==> src/rtl/bit_packer_if.sv <==
// Stream interface for bit_packer: sparse lane input side and packed word output side.
interface bit_packer_if #(
    parameter int unsigned IN_LANES = 6,
    parameter int unsigned OUT_W    = 16
);
    localparam int unsigned FW = $clog2(OUT_W + 1);

    logic [IN_LANES-1:0] in_valid;
    logic [IN_LANES-1:0] in_bits;
    logic                in_ready;
    logic                flush;
    logic                out_valid;
    logic                out_ready;
    logic [OUT_W-1:0]    out_word;
    logic [FW-1:0]       out_fill;

    modport master (
        output in_valid, in_bits, flush, out_ready,
        input  in_ready, out_valid, out_word, out_fill
    );

    modport slave (
        input  in_valid, in_bits, flush, out_ready,
        output in_ready, out_valid, out_word, out_fill
    );
endinterface

==> src/rtl/bit_packer.sv <==
// Compacts sparse valid lanes into a bit accumulator and emits OUT_W-bit words.
// Define BIT_PACKER_DROP_CNT_EN to count valid bits lost to a full accumulator.
module bit_packer #(
    parameter int unsigned IN_LANES  = 6,
    parameter int unsigned OUT_W     = 16,
    parameter int unsigned ACC_DEPTH = 32,
    parameter int unsigned DROP_W    = 16
) (
    input  logic              clk,
    input  logic              reset,
    bit_packer_if.slave       bus,
    output logic [DROP_W-1:0] drop_cnt
);
    localparam int unsigned CW        = $clog2(ACC_DEPTH + 1);
    localparam int unsigned FW        = $clog2(OUT_W + 1);
    localparam int unsigned NW        = $clog2(IN_LANES + 1);
    localparam int unsigned READY_MAX = ACC_DEPTH - IN_LANES;

    logic [ACC_DEPTH-1:0] acc;
    logic [ACC_DEPTH-1:0] acc_nxt;
    logic [ACC_DEPTH-1:0] base_acc;
    logic [CW-1:0]        count;
    logic [CW-1:0]        count_nxt;
    logic [CW-1:0]        base_cnt;
    logic [IN_LANES-1:0]  comp;
    logic [NW-1:0]        n_in;
    logic                 in_ready_c;
    logic                 slot_free;
    logic                 do_xfer;
    logic                 do_flush;
    logic                 beat;
    logic                 accept;
    logic                 valid_q;
    logic [OUT_W-1:0]     word_q;
    logic [FW-1:0]        fill_q;

    // Gap removal: walk lanes high to low so lane 0 lands at bit 0
    always_comb begin
        comp = '0;
        n_in = '0;
        for (int i = IN_LANES - 1; i >= 0; i--) begin
            if (bus.in_valid[i]) begin
                comp = (comp << 1) | IN_LANES'(bus.in_bits[i]);
                n_in = n_in + NW'(1);
            end
        end
    end

    assign in_ready_c = (count <= CW'(READY_MAX));
    assign slot_free  = !valid_q || bus.out_ready;
    assign do_xfer    = (count >= CW'(OUT_W)) && slot_free;
    assign do_flush   = bus.flush && (count != '0) && (count < CW'(OUT_W)) && slot_free;
    assign beat       = |bus.in_valid;
    assign accept     = beat && in_ready_c;

    // Remove whatever leaves this edge, then append the beat on top of the remainder
    always_comb begin
        base_acc = acc;
        base_cnt = count;
        if (do_xfer) begin
            base_acc = acc >> OUT_W;
            base_cnt = count - CW'(OUT_W);
        end else if (do_flush) begin
            base_acc = '0;
            base_cnt = '0;
        end
        acc_nxt   = base_acc;
        count_nxt = base_cnt;
        if (accept) begin
            acc_nxt   = base_acc | (ACC_DEPTH'(comp) << base_cnt);
            count_nxt = base_cnt + CW'(n_in);
        end
    end

    always_ff @(posedge clk) begin
        if (!reset) begin
            acc   <= '0;
            count <= '0;
        end else begin
            acc   <= acc_nxt;
            count <= count_nxt;
        end
    end

    // Output holding register; upper accumulator bits are zero, so a flush pads for free
    always_ff @(posedge clk) begin
        if (!reset) begin
            valid_q <= 1'b0;
            word_q  <= '0;
            fill_q  <= '0;
        end else if (do_xfer) begin
            valid_q <= 1'b1;
            word_q  <= acc[OUT_W-1:0];
            fill_q  <= FW'(OUT_W);
        end else if (do_flush) begin
            valid_q <= 1'b1;
            word_q  <= acc[OUT_W-1:0];
            fill_q  <= FW'(count);
        end else if (bus.out_ready) begin
            valid_q <= 1'b0;
        end
    end

    assign bus.in_ready  = in_ready_c;
    assign bus.out_valid = valid_q;
    assign bus.out_word  = word_q;
    assign bus.out_fill  = fill_q;

`ifdef BIT_PACKER_DROP_CNT_EN
    logic [DROP_W:0] drop_sum;

    assign drop_sum = {1'b0, drop_cnt} + (DROP_W + 1)'(n_in);

    always_ff @(posedge clk) begin
        if (!reset) begin
            drop_cnt <= '0;
        end else if (beat && !in_ready_c) begin
            drop_cnt <= drop_sum[DROP_W] ? '1 : drop_sum[DROP_W-1:0];
        end
    end
`else
    assign drop_cnt = '0;
`endif

endmodule
==> src/flat_wrapper.sv <==
// flat-port wrapper written by rule: the top's interface ports become plain ports
module bit_packer_flat 
#(
    parameter int unsigned IN_LANES  = 6,
    parameter int unsigned OUT_W     = 16,
    parameter int unsigned ACC_DEPTH = 32,
    parameter int unsigned DROP_W    = 16
)
  (clk, reset, drop_cnt, bus_in_valid, bus_in_bits, bus_flush, bus_out_ready, bus_in_ready, bus_out_valid, bus_out_word, bus_out_fill);
  bit_packer_if #(.IN_LANES(IN_LANES), .OUT_W(OUT_W)) bus_i ();
  input  logic clk;
  input  logic reset;
  output logic [DROP_W-1:0] drop_cnt;
  input wire logic [$bits(bus_i.in_valid)-1:0] bus_in_valid;
  input wire logic [$bits(bus_i.in_bits)-1:0] bus_in_bits;
  input wire logic [$bits(bus_i.flush)-1:0] bus_flush;
  input wire logic [$bits(bus_i.out_ready)-1:0] bus_out_ready;
  output wire logic [$bits(bus_i.in_ready)-1:0] bus_in_ready;
  output wire logic [$bits(bus_i.out_valid)-1:0] bus_out_valid;
  output wire logic [$bits(bus_i.out_word)-1:0] bus_out_word;
  output wire logic [$bits(bus_i.out_fill)-1:0] bus_out_fill;
  assign bus_i.in_valid = bus_in_valid;
  assign bus_i.in_bits = bus_in_bits;
  assign bus_i.flush = bus_flush;
  assign bus_i.out_ready = bus_out_ready;
  assign bus_in_ready = bus_i.in_ready;
  assign bus_out_valid = bus_i.out_valid;
  assign bus_out_word = bus_i.out_word;
  assign bus_out_fill = bus_i.out_fill;
  bit_packer #(.IN_LANES(IN_LANES), .OUT_W(OUT_W), .ACC_DEPTH(ACC_DEPTH), .DROP_W(DROP_W)) u_core (.clk(clk), .reset(reset), .bus(bus_i), .drop_cnt(drop_cnt));
endmodule
==> config.mk <==
export PLATFORM = ihp-sg13g2
export DESIGN_NAME = bit_packer_flat
export DESIGN_NICKNAME = d
export VERILOG_FILES = /design/src/rtl/bit_packer_if.sv /design/src/rtl/bit_packer.sv /design/src/flat_wrapper.sv
export SDC_FILE = /design/constraint.sdc
export NUM_CORES = 1
export LEC_CHECK = 0
export BUFFER_PORTS_ARGS = -buffer_cell sg13g2_buf_2
export CAP_MARGIN = 20
export CORE_MARGIN = 30
export CORE_UTILIZATION = 45
export CTS_BUF_LIST = sg13g2_buf_4 sg13g2_buf_8
export CTS_CLUSTER_SIZE = 7
export DETAILED_ROUTE_END_ITERATION = 8
export PLACE_DENSITY = 0.78
export SLEW_MARGIN = 20
export SYNTH_ARGS = -nofsm -noshare
export SYNTH_HDL_FRONTEND = slang
export SYNTH_SLANG_ARGS = --single-unit
==> constraint.sdc <==
create_clock -name clk -period 1.45 [get_ports clk]
set_input_delay 0.29 -clock clk [delete_from_list [all_inputs] [get_ports clk]]
set_output_delay 0.29 -clock clk [all_outputs]
set_load 0.01 [all_outputs]
==> results of run 1 <==
final cells by class:
class	count	area (µm²)	share of cell area
clock inverter	4	21.8	0.00214
tie	76	552	0.0543
timing repair buffer	228	1930	0.190
inverter	17	98.0	0.00964
sequential	60	2940	0.290
clock buffer	17	392	0.0386
multi-input combinational	429	4230	0.416
cell usage after synthesis, types with 2 or more instances:
cell type	count
a21o_1	7
a21oi_1	55
a221oi_1	19
a22oi_1	16
and2_1	18
and3_1	6
and4_1	5
buf_1	47
buf_2	7
buf_4	6
buf_8	4
dfrbpq_1	60
inv_1	15
inv_2	2
mux2_1	7
nand2_1	74
nand2b_1	8
nand3_1	23
nand3b_1	8
nand4_1	3
nor2_1	46
nor2_2	2
nor2b_1	9
nor3_1	26
nor4_1	7
o21ai_1	65
or2_1	6
or3_1	9
xnor2_1	6
xor2_1	2
worst min-delay path, cell delays in order:
cell,delay (ps)
buf_2,80
nand3_1,50
o21ai_1,50
layer usage:
metal | wire [µm] | part of all wire | vias up | track usage
Metal1 | - | - | 2481 | -
Metal2 | 9870 | 0.50 | 2271 | 0.179
Metal3 | 8440 | 0.43 | 247 | 0.109
Metal4 | 1310 | 0.067 | 4 | 0.00402
Metal5 | 34 | 0.0017 | - | 0
cell families (layout without fill, tap and decap cells):
| group | after synthesis | in the layout |
|---|---|---|
| simple gates | 251 | 251 |
| compound gates | 162 | 162 |
| buf+inv | 81 | 266 |
| flops | 60 | 60 |
| xor+xnor | 8 | 8 |
| mux | 8 | 8 |
| other cells | 2 | 76 |
registers in the layout, indices dropped and copies added (netlist names):
| register | count |
|---|---|
| u_core.acc | 32 |
| u_core.bus.out_fill | 5 |
| u_core.bus.out_valid | 1 |
| u_core.bus.out_word | 16 |
| u_core.count | 6 |
worst paths after layout:
check | start | slack [ps] | end
worst max-delay path | u_core.count[4]$_SDFF_PN0_ | -120 | u_core.acc[15]$_SDFF_PN0_
worst min-delay path | reset | 170 | u_core.acc[26]$_SDFF_PN0_
worst max register to register | u_core.count[4]$_SDFF_PN0_ | -120 | u_core.acc[15]$_SDFF_PN0_
worst min register to register | u_core.bus.out_word[13]$_SDFFE_PN0P_ | 290 | u_core.bus.out_word[13]$_SDFFE_PN0P_
stage by stage:
step | instance area, µm² | hold slack, ps | total power (µW) | setup WS [ps]
global route | 10200 | 169 | 4900 | -206
finish | 10200 | 173 | 4710 | -125
CTS | 10100 | 171 | 4670 | -25.1
detailed placement | 9460 | 281 | 3300 | -355
floorplan | 8480 | 267 | 2980 | -54.2
global placement | 9460 | 276 | 3270 | -265
power by group through the flow:
stage | Clock (µW) | Sequential, µW | Combinational (µW)
after floorplan | 0 | 2400 | 576
after global placement | 0 | 2410 | 861
after detailed placement | 0 | 2410 | 886
after CTS | 1350 | 2390 | 921
after global routing | 1430 | 2400 | 1060
final | 1330 | 2400 | 979
timing repair:
item                                    4_1_cts  5_1_grt
resized for setup                            11       28
setup buffers                                20       11
endpoints found under the setup margin       27       54
pin swaps                                    21       37
==> impl_results.md, run 1 <==
- Fraction of power spent switching nets: 0.235
- DRC: 0
- Dominant combinational cell family by area after synthesis: simple AND/OR/NAND/NOR gates
- Die Y: 191 µm
- Category of the worst setup path launch point: register
- Share of the synthesized area in compound gates (AO/OA/AOI/OAI): 0.210
- TritonCTS clock tree: built
- Placeable core region: 16,800 µm²
- Transition time at the pin with the least slew margin: 254 ps
- Depth of the worst hold-timing path: 3
- Chip Width: 191 µm
- Layout cell share with drive strength beyond 1: 0.171
- Most common cell after layout, fill and taps aside: buf_1
- Crit share post-route: 1.09
- Tap cells: 0
- Maximum achievable frequency: 635 MHz
- Number of max-fanout violations in the final report: 1
- Number of register bits inferred by synthesis: 60
- HPWL reported at the end of detailed placement: 15,500 µm
- Post-synth top area share: 0.380
- Violated checks: max-fanout violations, negative setup slack
- Clk pwr share: 0.283
- Endpoint kind of the worst setup timing path: register
- Crit path max fanout: 5
- Max-Slew Margin vs Limit: 0.899
- Initial core utilization: 0.461
- Number of antenna cells inserted: 0
- Internal power: 3600 µW
- Part of the power in registers: 0.509
- Maximum number of pins on one net before global-route repair: 17
- Sequential area share after synthesis: 0.380
- Type of the tightest min-delay check: input port to register
- Sw power: 1100 µW
- Number of maximum-capacitance constraint violations: 0
- Total number of H-tree levels: 4
- Final RePlAce weighted congestion: 0.548
- Vias in the first global route: 4,808
- Required time at the worst-slack endpoint: 1660 ps
- Vias post-DR: 5,003
- Setup repair after global routing missed its margin: yes
- Slew Viols, Final: 0
- Yosys warning count: 1
- Top cell family by delay on the critical path: simple AND/OR/NAND/NOR gates
- Number of buffers inserted during clock tree synthesis: 17
- Routed length per placed instance: 23.6 µm
- Mux cell area share after synthesis: 0.0213
- Synthesized instance count: 572
- Total Routed Length: 19,600 µm
- Final ANT Viol Nets: 0
- Cell with the largest stage delay on the worst path: and3_2
- Max clock buf depth: 2
- Count of buffer and inverter cells on the critical path: 3
- Max stage delay on crit path: 200 ps
- Area share of and/or/nand/nor cells after synthesis: 0.284
- Flip-flop cell with the highest count after synthesis: dfrbpq_1
- First-pass GRT wire length: 30,300 µm
- Skew final: 7.50 ps
- Layout Nets: 845
- Port Buffer Count: 38
- Aggregate global-route resource usage: 0.0711
- Remaining Overflow, GRT: 0
- Largest area contributor in the netlist: dfrbpq_1
- Register clock-pin slew on the reported worst setup and hold paths: 30 ps
- Post-layout min period: 1570 ps
- Iteration count of the initial detailed-routing pass: 4
- Most area-consuming cells after synthesis: dfrbpq_1 38%, o21ai_1 7.6%, nand2_1 6.9%
- Number of placed I/O pins: 55
- Syn Area/Cell: 13.5 µm²
- Number of different library cells in the post-synthesis netlist: 34
- DRC violation total after the first TritonRoute iteration: 353
- DIE AREA: 36,500 µm²
- Clock sink count: 60
- Combinational share of power: 0.208
- Final non-filler cell total: 831
- Arrival time of data at the critical path endpoint: 1780 ps
- Final worst slack: -125 ps
- Number of hold-slack violations in the final timing report: 0
- Worst-Skew Late Latency: 330 ps
- Xor/xnor cell area share of the yosys netlist: 0.0150
- Run status: complete, but fails checks
- Peak ir drop on the vdd network: 0.0127 V
- Most frequent cells in the layout: 139 x buf_1, 76 x buf_2, 68 x nand2_1, 65 x o21ai_1, 60 x tiehi
- Number of fill cells: 920
- PwrDens: 463 nW/µm²
- Cell-by-cell trace of the critical path: nor2_2, and3_2, nor2_2, a22oi_1, buf_2, nand2b_1, mux2_1, buf_2, a22oi_1, buf_4, o21ai_1
- Master cell of the clock root buffer: buf_4
- Via-per-instance ratio: 6.02
- Number of buffers inserted by hold repair at cts: 0
- Synth-to-Final Area Change: 31.3%
- Number of instances in the placed design: 788
- Setup CP Type: register to register
- Total Neg Setup Slack: -2000 ps
- Leak: 0.464 µW
- Stages on worst setup path: 11
- Antenna violations before repair: 0
- R2R cell count: 11
- Netlist Area Pre-Place: 7740 µm²
- Layout Utilization: 0.606
- Floorplan row count: 34
- Endpoints failing setup: 33
Note: power is estimated with default switching activity, not from simulation.
==> run 2: changes to the inputs <==
- CORE_ASPECT_RATIO: not set -> 1.1
==> run 2 against run 1 <==
The run still ends with max-fanout violations, negative setup slack unresolved. Power decreased by 0.33%. Cell area increased by 0.46%. Worst hold slack got worse by 9.7 ps. Maximum frequency increased by 0.80%. Global-route usage decreased by 0.27 points. Clock skew decreased by 3.6 ps. First-iteration DRC count increased by 7.4%. Via count decreased by 1.4%. Largest power group unchanged.
==> impl_results.md, run 2 (synthesized netlist as in run 1, its figures left out) <==
- Run status: complete, but fails checks
- Violated checks: max-fanout violations, negative setup slack
- Tap cells: 0
- Clock sink count: 60
- Most frequent cells in the layout: 146 x buf_1, 71 x buf_2, 68 x nand2_1, 65 x o21ai_1, 60 x tiehi
- Die Y: 198 µm
- Number of maximum-capacitance constraint violations: 0
- Startpoint of the worst hold path: reset
- Max-Slew Margin vs Limit: 0.900
- Initial core utilization: 0.456
- Setup repair after global routing missed its margin: yes
- Number of fill cells: 952
- Total number of H-tree levels: 4
- Vias post-DR: 4,935
- Max clock buf depth: 2
- Number of antenna cells inserted: 0
- Worst hold slack: 163 ps
- Worst-Skew Late Latency: 330 ps
- Final worst slack: -112 ps
- Vias in the first global route: 4,693
- Total Neg Setup Slack: -1400 ps
- Crit path max fanout: 8
- Chip Width: 185 µm
- Maximum number of pins on one net before global-route repair: 17
- Register ranked first by flip-flop count: u_core.acc
- DIE AREA: 36,600 µm²
- Post-place setup slack: -356 ps
- Startpoint of the worst-slack reg-to-reg timing path: u_core.count[5]$_SDFF_PN0_
- First-pass GRT wire length: 29,300 µm
- HPWL reported at the end of detailed placement: 15,600 µm
- Number of buffers inserted by hold repair at cts: 0
- Endpoint kind of the worst setup timing path: register
- Remaining Overflow, GRT: 0
- Port Buffer Count: 38
- Critical path launch point: u_core.count[5]$_SDFF_PN0_
- PwrDens: 459 nW/µm²
- Fraction of power spent switching nets: 0.228
- Master cell of the clock root buffer: buf_4
- Combinational share of power: 0.210
- Slew Viols, Final: 0
- Required time at the worst-slack endpoint: 1660 ps
- Number of placed I/O pins: 55
- Aggregate global-route resource usage: 0.0684
- Layout Nets: 851
- Type of the tightest min-delay check: input port to register
- DRC violation total after the first TritonRoute iteration: 379
- Antenna violations before repair: 0
- Sw power: 1070 µW
- Number of hold-slack violations in the final timing report: 0
- Most common cell after layout, fill and taps aside: buf_1
- Part of the power in registers: 0.510
- Floorplan row count: 36
- Arrival time of data at the critical path endpoint: 1780 ps
- Number of instances in the placed design: 809
- Internal power: 3620 µW
- Total Routed Length: 18,900 µm
- Skew final: 3.95 ps
- TritonCTS clock tree: built
- Synth-to-Final Area Change: 31.9%
- Register clock-pin slew on the reported worst setup and hold paths: 30 ps
- Number of buffers inserted during clock tree synthesis: 17
- Placeable core region: 17,000 µm²
- Maximum achievable frequency: 640 MHz
- Iteration count of the initial detailed-routing pass: 5
- Number of max-fanout violations in the final report: 1
- Final RePlAce weighted congestion: 0.523
- Endpoints failing setup: 28
- Setup CP Type: register to register
- Via-per-instance ratio: 5.90
- Peak ir drop on the vdd network: 0.0118 V
- DRC: 0
- Layout cell share with drive strength beyond 1: 0.159
- Routed length per placed instance: 22.6 µm
- Category of the worst setup path launch point: register
- Post-layout min period: 1560 ps
- Final non-filler cell total: 837
- Final ANT Viol Nets: 0
- Crit share post-route: 1.08
- Clk pwr share: 0.279
- Leak: 0.472 µW
- Number of flip-flops under the largest register name: 32
- Transition time at the pin with the least slew margin: 250 ps
-- run 2: cell types whose count changed in the layout (fill, tap and decap cells not counted), moves of 2 or more --
cell     change
a21oi_1      +4
a21oi_2      -4
buf_1        +7
buf_2        -5
buf_8        +3
nor3_1       +2
nor3_2       -2
-- run 2: final timing paths --
check                                                  to  slack [ps]  depth (start not counted)
worst max-delay path            u_core.acc[28]$_SDFF_PN0_        -110                          9
worst min-delay path            u_core.acc[10]$_SDFF_PN0_         160                          3
worst max register to register  u_core.acc[28]$_SDFF_PN0_        -110                          9
worst min register to register  u_core.acc[31]$_SDFF_PN0_         290                          2
-- run 2: area by class of cell --
| class | count | area [µm²] | area share |
|---|---|---|---|
| inverters | 17 | 99.8 | 0.00977 |
| multi-input cells | 429 | 4180 | 0.409 |
| repair buffers | 234 | 2020 | 0.198 |
| clock inverters | 4 | 21.8 | 0.00213 |
| tie cells | 76 | 552 | 0.0540 |
| flip-flops and latches | 60 | 2940 | 0.288 |
| clock buffers | 17 | 392 | 0.0384 |
-- run 2: what timing repair did --
action / in CTS / in global routing
setup buffers: 4 / 4
cloned: 0 / 0
resized for setup: 4 / 22
pin swaps: 10 / 15
setup endpoints to repair: 30 / 53
hold endpoints to repair: 0 / 0
-- run 2: stage by stage --
step,utilization,total power (µW),instance area [µm²]
floorplan,-,2980,8480
global placement,0.568,3300,9640
detailed placement,0.568,3330,9640
CTS,0.595,4660,10100
global route,0.601,4870,10200
finish,0.601,4690,10200
-- run 2: critical path, stage by stage (launching register included) --
cell      delay [ps]
dfrbpq_2         180
nor2_2            80
and3_1           180
buf_8            110
nor3_1            50
a221oi_1         240
a21oi_1          120
a221oi_1         230
o21ai_1          130
a21o_1           130
-- run 2: power by group through the flow --
stage	clock (µW)	combinational, µW	sequential [µW]
2_1_floorplan	0	576	2400
3_3_place_gp	0	885	2410
3_5_place_dp	0	916	2420
4_1_cts	1330	931	2390
5_1_grt	1400	1080	2400
6_report	1310	987	2390
-- run 2: routing by layer --
metal	routed length, µm	track usage	part of all wire
Metal2	10200	0.185	0.54
Metal3	7270	0.0942	0.38
Metal4	1450	0.00421	0.077
Metal5	0	0	0
==> run 3: changes to the inputs <==
- CORE_ASPECT_RATIO: 1.1 -> 0.5
==> run 3 against run 2 <==
The run still ends with max-fanout violations, negative setup slack unresolved. Wire length up 0.29%. Sequential cell count stayed put. Combinational power is 1% higher. Worst setup slack got worse by 14 ps. Register-to-register slack barely moved. Via count decreased by 1.6%. Largest power group unchanged. Highest routed layer is now Metal5.
==> impl_results.md, run 3 (synthesized netlist as in run 1, its figures left out) <==
- Endpoints failing setup: 33
- Endpoint kind of the worst setup timing path: register
- Max clock buf depth: 2
- Total Routed Length: 19,000 µm
- Final worst slack: -127 ps
- DIE AREA: 37,500 µm²
- Final Cell Area: 10,400 µm²
- Register clock-pin slew on the reported worst setup and hold paths: 30 ps
- Top cell family by delay on the critical path: simple AND/OR/NAND/NOR gates
- Total number of H-tree levels: 4
- Number of placed I/O pins: 55
- Cell with the largest stage delay on the worst path: a221oi_1
- Number of buffers inserted during clock tree synthesis: 17
- Maximum number of pins on one net before global-route repair: 17
- Setup CP Type: register to register
- Arrival time of data at the critical path endpoint: 1670 ps
- Vias in the first global route: 4,855
- DP Area: 9590 µm²
- Final RePlAce weighted congestion: 0.516
- Post-layout min period: 1580 ps
- Via-per-instance ratio: 5.78
- Number of flip-flops under the largest register name: 32
- Number of fill cells: 938
- Crit path max fanout: 5
- R2R cell count: 10
- Initial core utilization: 0.462
- Sw power: 1070 µW
- Multi-input gate area in the final layout: 4230 µm²
- Final ANT Viol Nets: 0
- Tap cells: 0
- Violated checks: max-fanout violations, negative setup slack
- Worst-Skew Late Latency: 220 ps
- Part of the power in registers: 0.508
- Floorplan row count: 24
- Startpoint of the worst hold path: reset
- TritonCTS clock tree: built
- Type of the tightest min-delay check: input port to register
- Setup repair after global routing missed its margin: yes
- Vias post-DR: 4,857
- Clk pwr share: 0.281
- Clock sink count: 60
- Count of buffer and inverter cells on the critical path: 3
- Skew final: 3.31 ps
- Maximum achievable frequency: 634 MHz
- Chip Width: 245 µm
- Register ranked first by flip-flop count: u_core.acc
- Layout Nets: 855
- Internal power: 3650 µW
- Remaining Overflow, GRT: 0
- Number of max-fanout violations in the final report: 1
- Routed length per placed instance: 22.6 µm
- Slew Viols, Final: 0
- First-pass GRT wire length: 29,600 µm
- Startpoint of the worst-slack reg-to-reg timing path: u_core.count[5]$_SDFF_PN0_
- Peak ir drop on the vdd network: 0.00472 V
- Combinational share of power: 0.211
- Most common cell after layout, fill and taps aside: buf_1
- Crit share post-route: 1.09
- Fraction of power spent switching nets: 0.227
- Run status: complete, but fails checks
- Aggregate global-route resource usage: 0.0651
- Category of the worst setup path launch point: register
- Reg-to-Reg End: u_core.acc[13]$_SDFF_PN0_
- End point of the worst hold path: u_core.acc[20]$_SDFF_PN0_
- Iteration count of the initial detailed-routing pass: 5
- DRC: 0
- Number of maximum-capacitance constraint violations: 0
- Cell-by-cell trace of the critical path: nor2_2, and3_2, buf_1, nor2_2, or3_1, a22oi_1, inv_2, a221oi_1, buf_2, o21ai_1
- Leak: 0.449 µW
- Most frequent cells in the layout: 153 x buf_1, 68 x nand2_1, 65 x o21ai_1, 61 x buf_2, 60 x tiehi
- Number of antenna cells inserted: 0
- Max stage delay on crit path: 210 ps
- Critical path's most frequent cell: nor2_2
- Required time at the worst-slack endpoint: 1550 ps
- Post-place setup slack: -364 ps
- Reg area: 2940 µm²
- Number of hold-slack violations in the final timing report: 0
- Number of instances in the placed design: 802
- Worst hold slack: 270 ps
- Worst setup slack for register-to-register paths: -130 ps
- PwrDens: 454 nW/µm²
- Number of buffers inserted by hold repair at cts: 0
- Depth of the worst hold-timing path: 3
- Transition time at the pin with the least slew margin: 331 ps
- HPWL reported at the end of detailed placement: 15,000 µm
- Final non-filler cell total: 841
- DRC violation total after the first TritonRoute iteration: 307
- Die Y: 153 µm
- Overall power consumption: 4720 µW
- Layout cell share with drive strength beyond 1: 0.163
- Synth-to-Final Area Change: 34.4%
- Antenna violations before repair: 0
- Placeable core region: 16,800 µm²
- Max-Slew Margin vs Limit: 0.868
- Master cell of the clock root buffer: buf_8
- Port Buffer Count: 38
run 3: cell count changes in the layout (fill, tap and decap cells not counted), sizes merged:
| cell | before | now |
|---|---|---|
| buf | 251 | 255 |
run 3: timing repair:
| item | in CTS | in global routing |
|---|---|---|
| pin swaps | 27 | 26 |
| setup buffers | 11 | 7 |
| endpoints found under the setup margin | 36 | 54 |
| resized for setup | 24 | 20 |
run 3: worst min-delay path, cell delays in order:
cell and delay (ps):
buf_2 80, nand2b_1 50, o21ai_1 40
run 3: worst max-delay path by stage:
stage,cells past startpoint,end,slack [ps],from
global route,10,u_core.acc[13]$_SDFF_PN0_,-210,u_core.count[5]$_SDFF_PN0_
finish,10,u_core.acc[13]$_SDFF_PN0_,-130,u_core.count[5]$_SDFF_PN0_
CTS,10,u_core.acc[10]$_SDFF_PN0_,-70,u_core.count[4]$_SDFF_PN0_
detailed placement,11,u_core.acc[8]$_SDFF_PN0_,-360,bus_out_ready
global placement,11,u_core.acc[8]$_SDFF_PN0_,-320,bus_out_ready
floorplan,9,u_core.count[3]$_SDFF_PN0_,-50,bus_in_valid[0]
run 3: cell type report:
type / count / share of cell area
inverters: 17 / 0.00942
clock buffers: 17 / 0.0385
flip-flops and latches: 60 / 0.283
tie cells: 76 / 0.0530
repair buffers: 238 / 0.208
multi-input cells: 429 / 0.406
clock inverters: 4 / 0.00209
run 3: stage by stage:
stage / TNS (ps) / util
floorplan: -386 / -
global placement: -10510 / 0.572
detailed placement: -12210 / 0.572
CTS: -1060 / 0.611
global route: -5650 / 0.621
finish: -2100 / 0.621
run 3: power by group through the flow:
stage	registers (µW)	logic, µW	clock network, µW
after floorplan	2400	576	0
after global placement	2410	887	0
after CTS	2400	950	1350
after global routing	2410	1090	1410
after detailed placement	2420	910	0
final	2400	998	1330
run 3: routing by layer:
layer / global-route usage / up-vias / routed length, µm
Metal1: - / 2504 / -
Metal2: 0.162 / 2188 / 10300
Metal3: 0.104 / 157 / 7970
Metal4: 0.00103 / 8 / 701
Metal5: 0 / - / 47
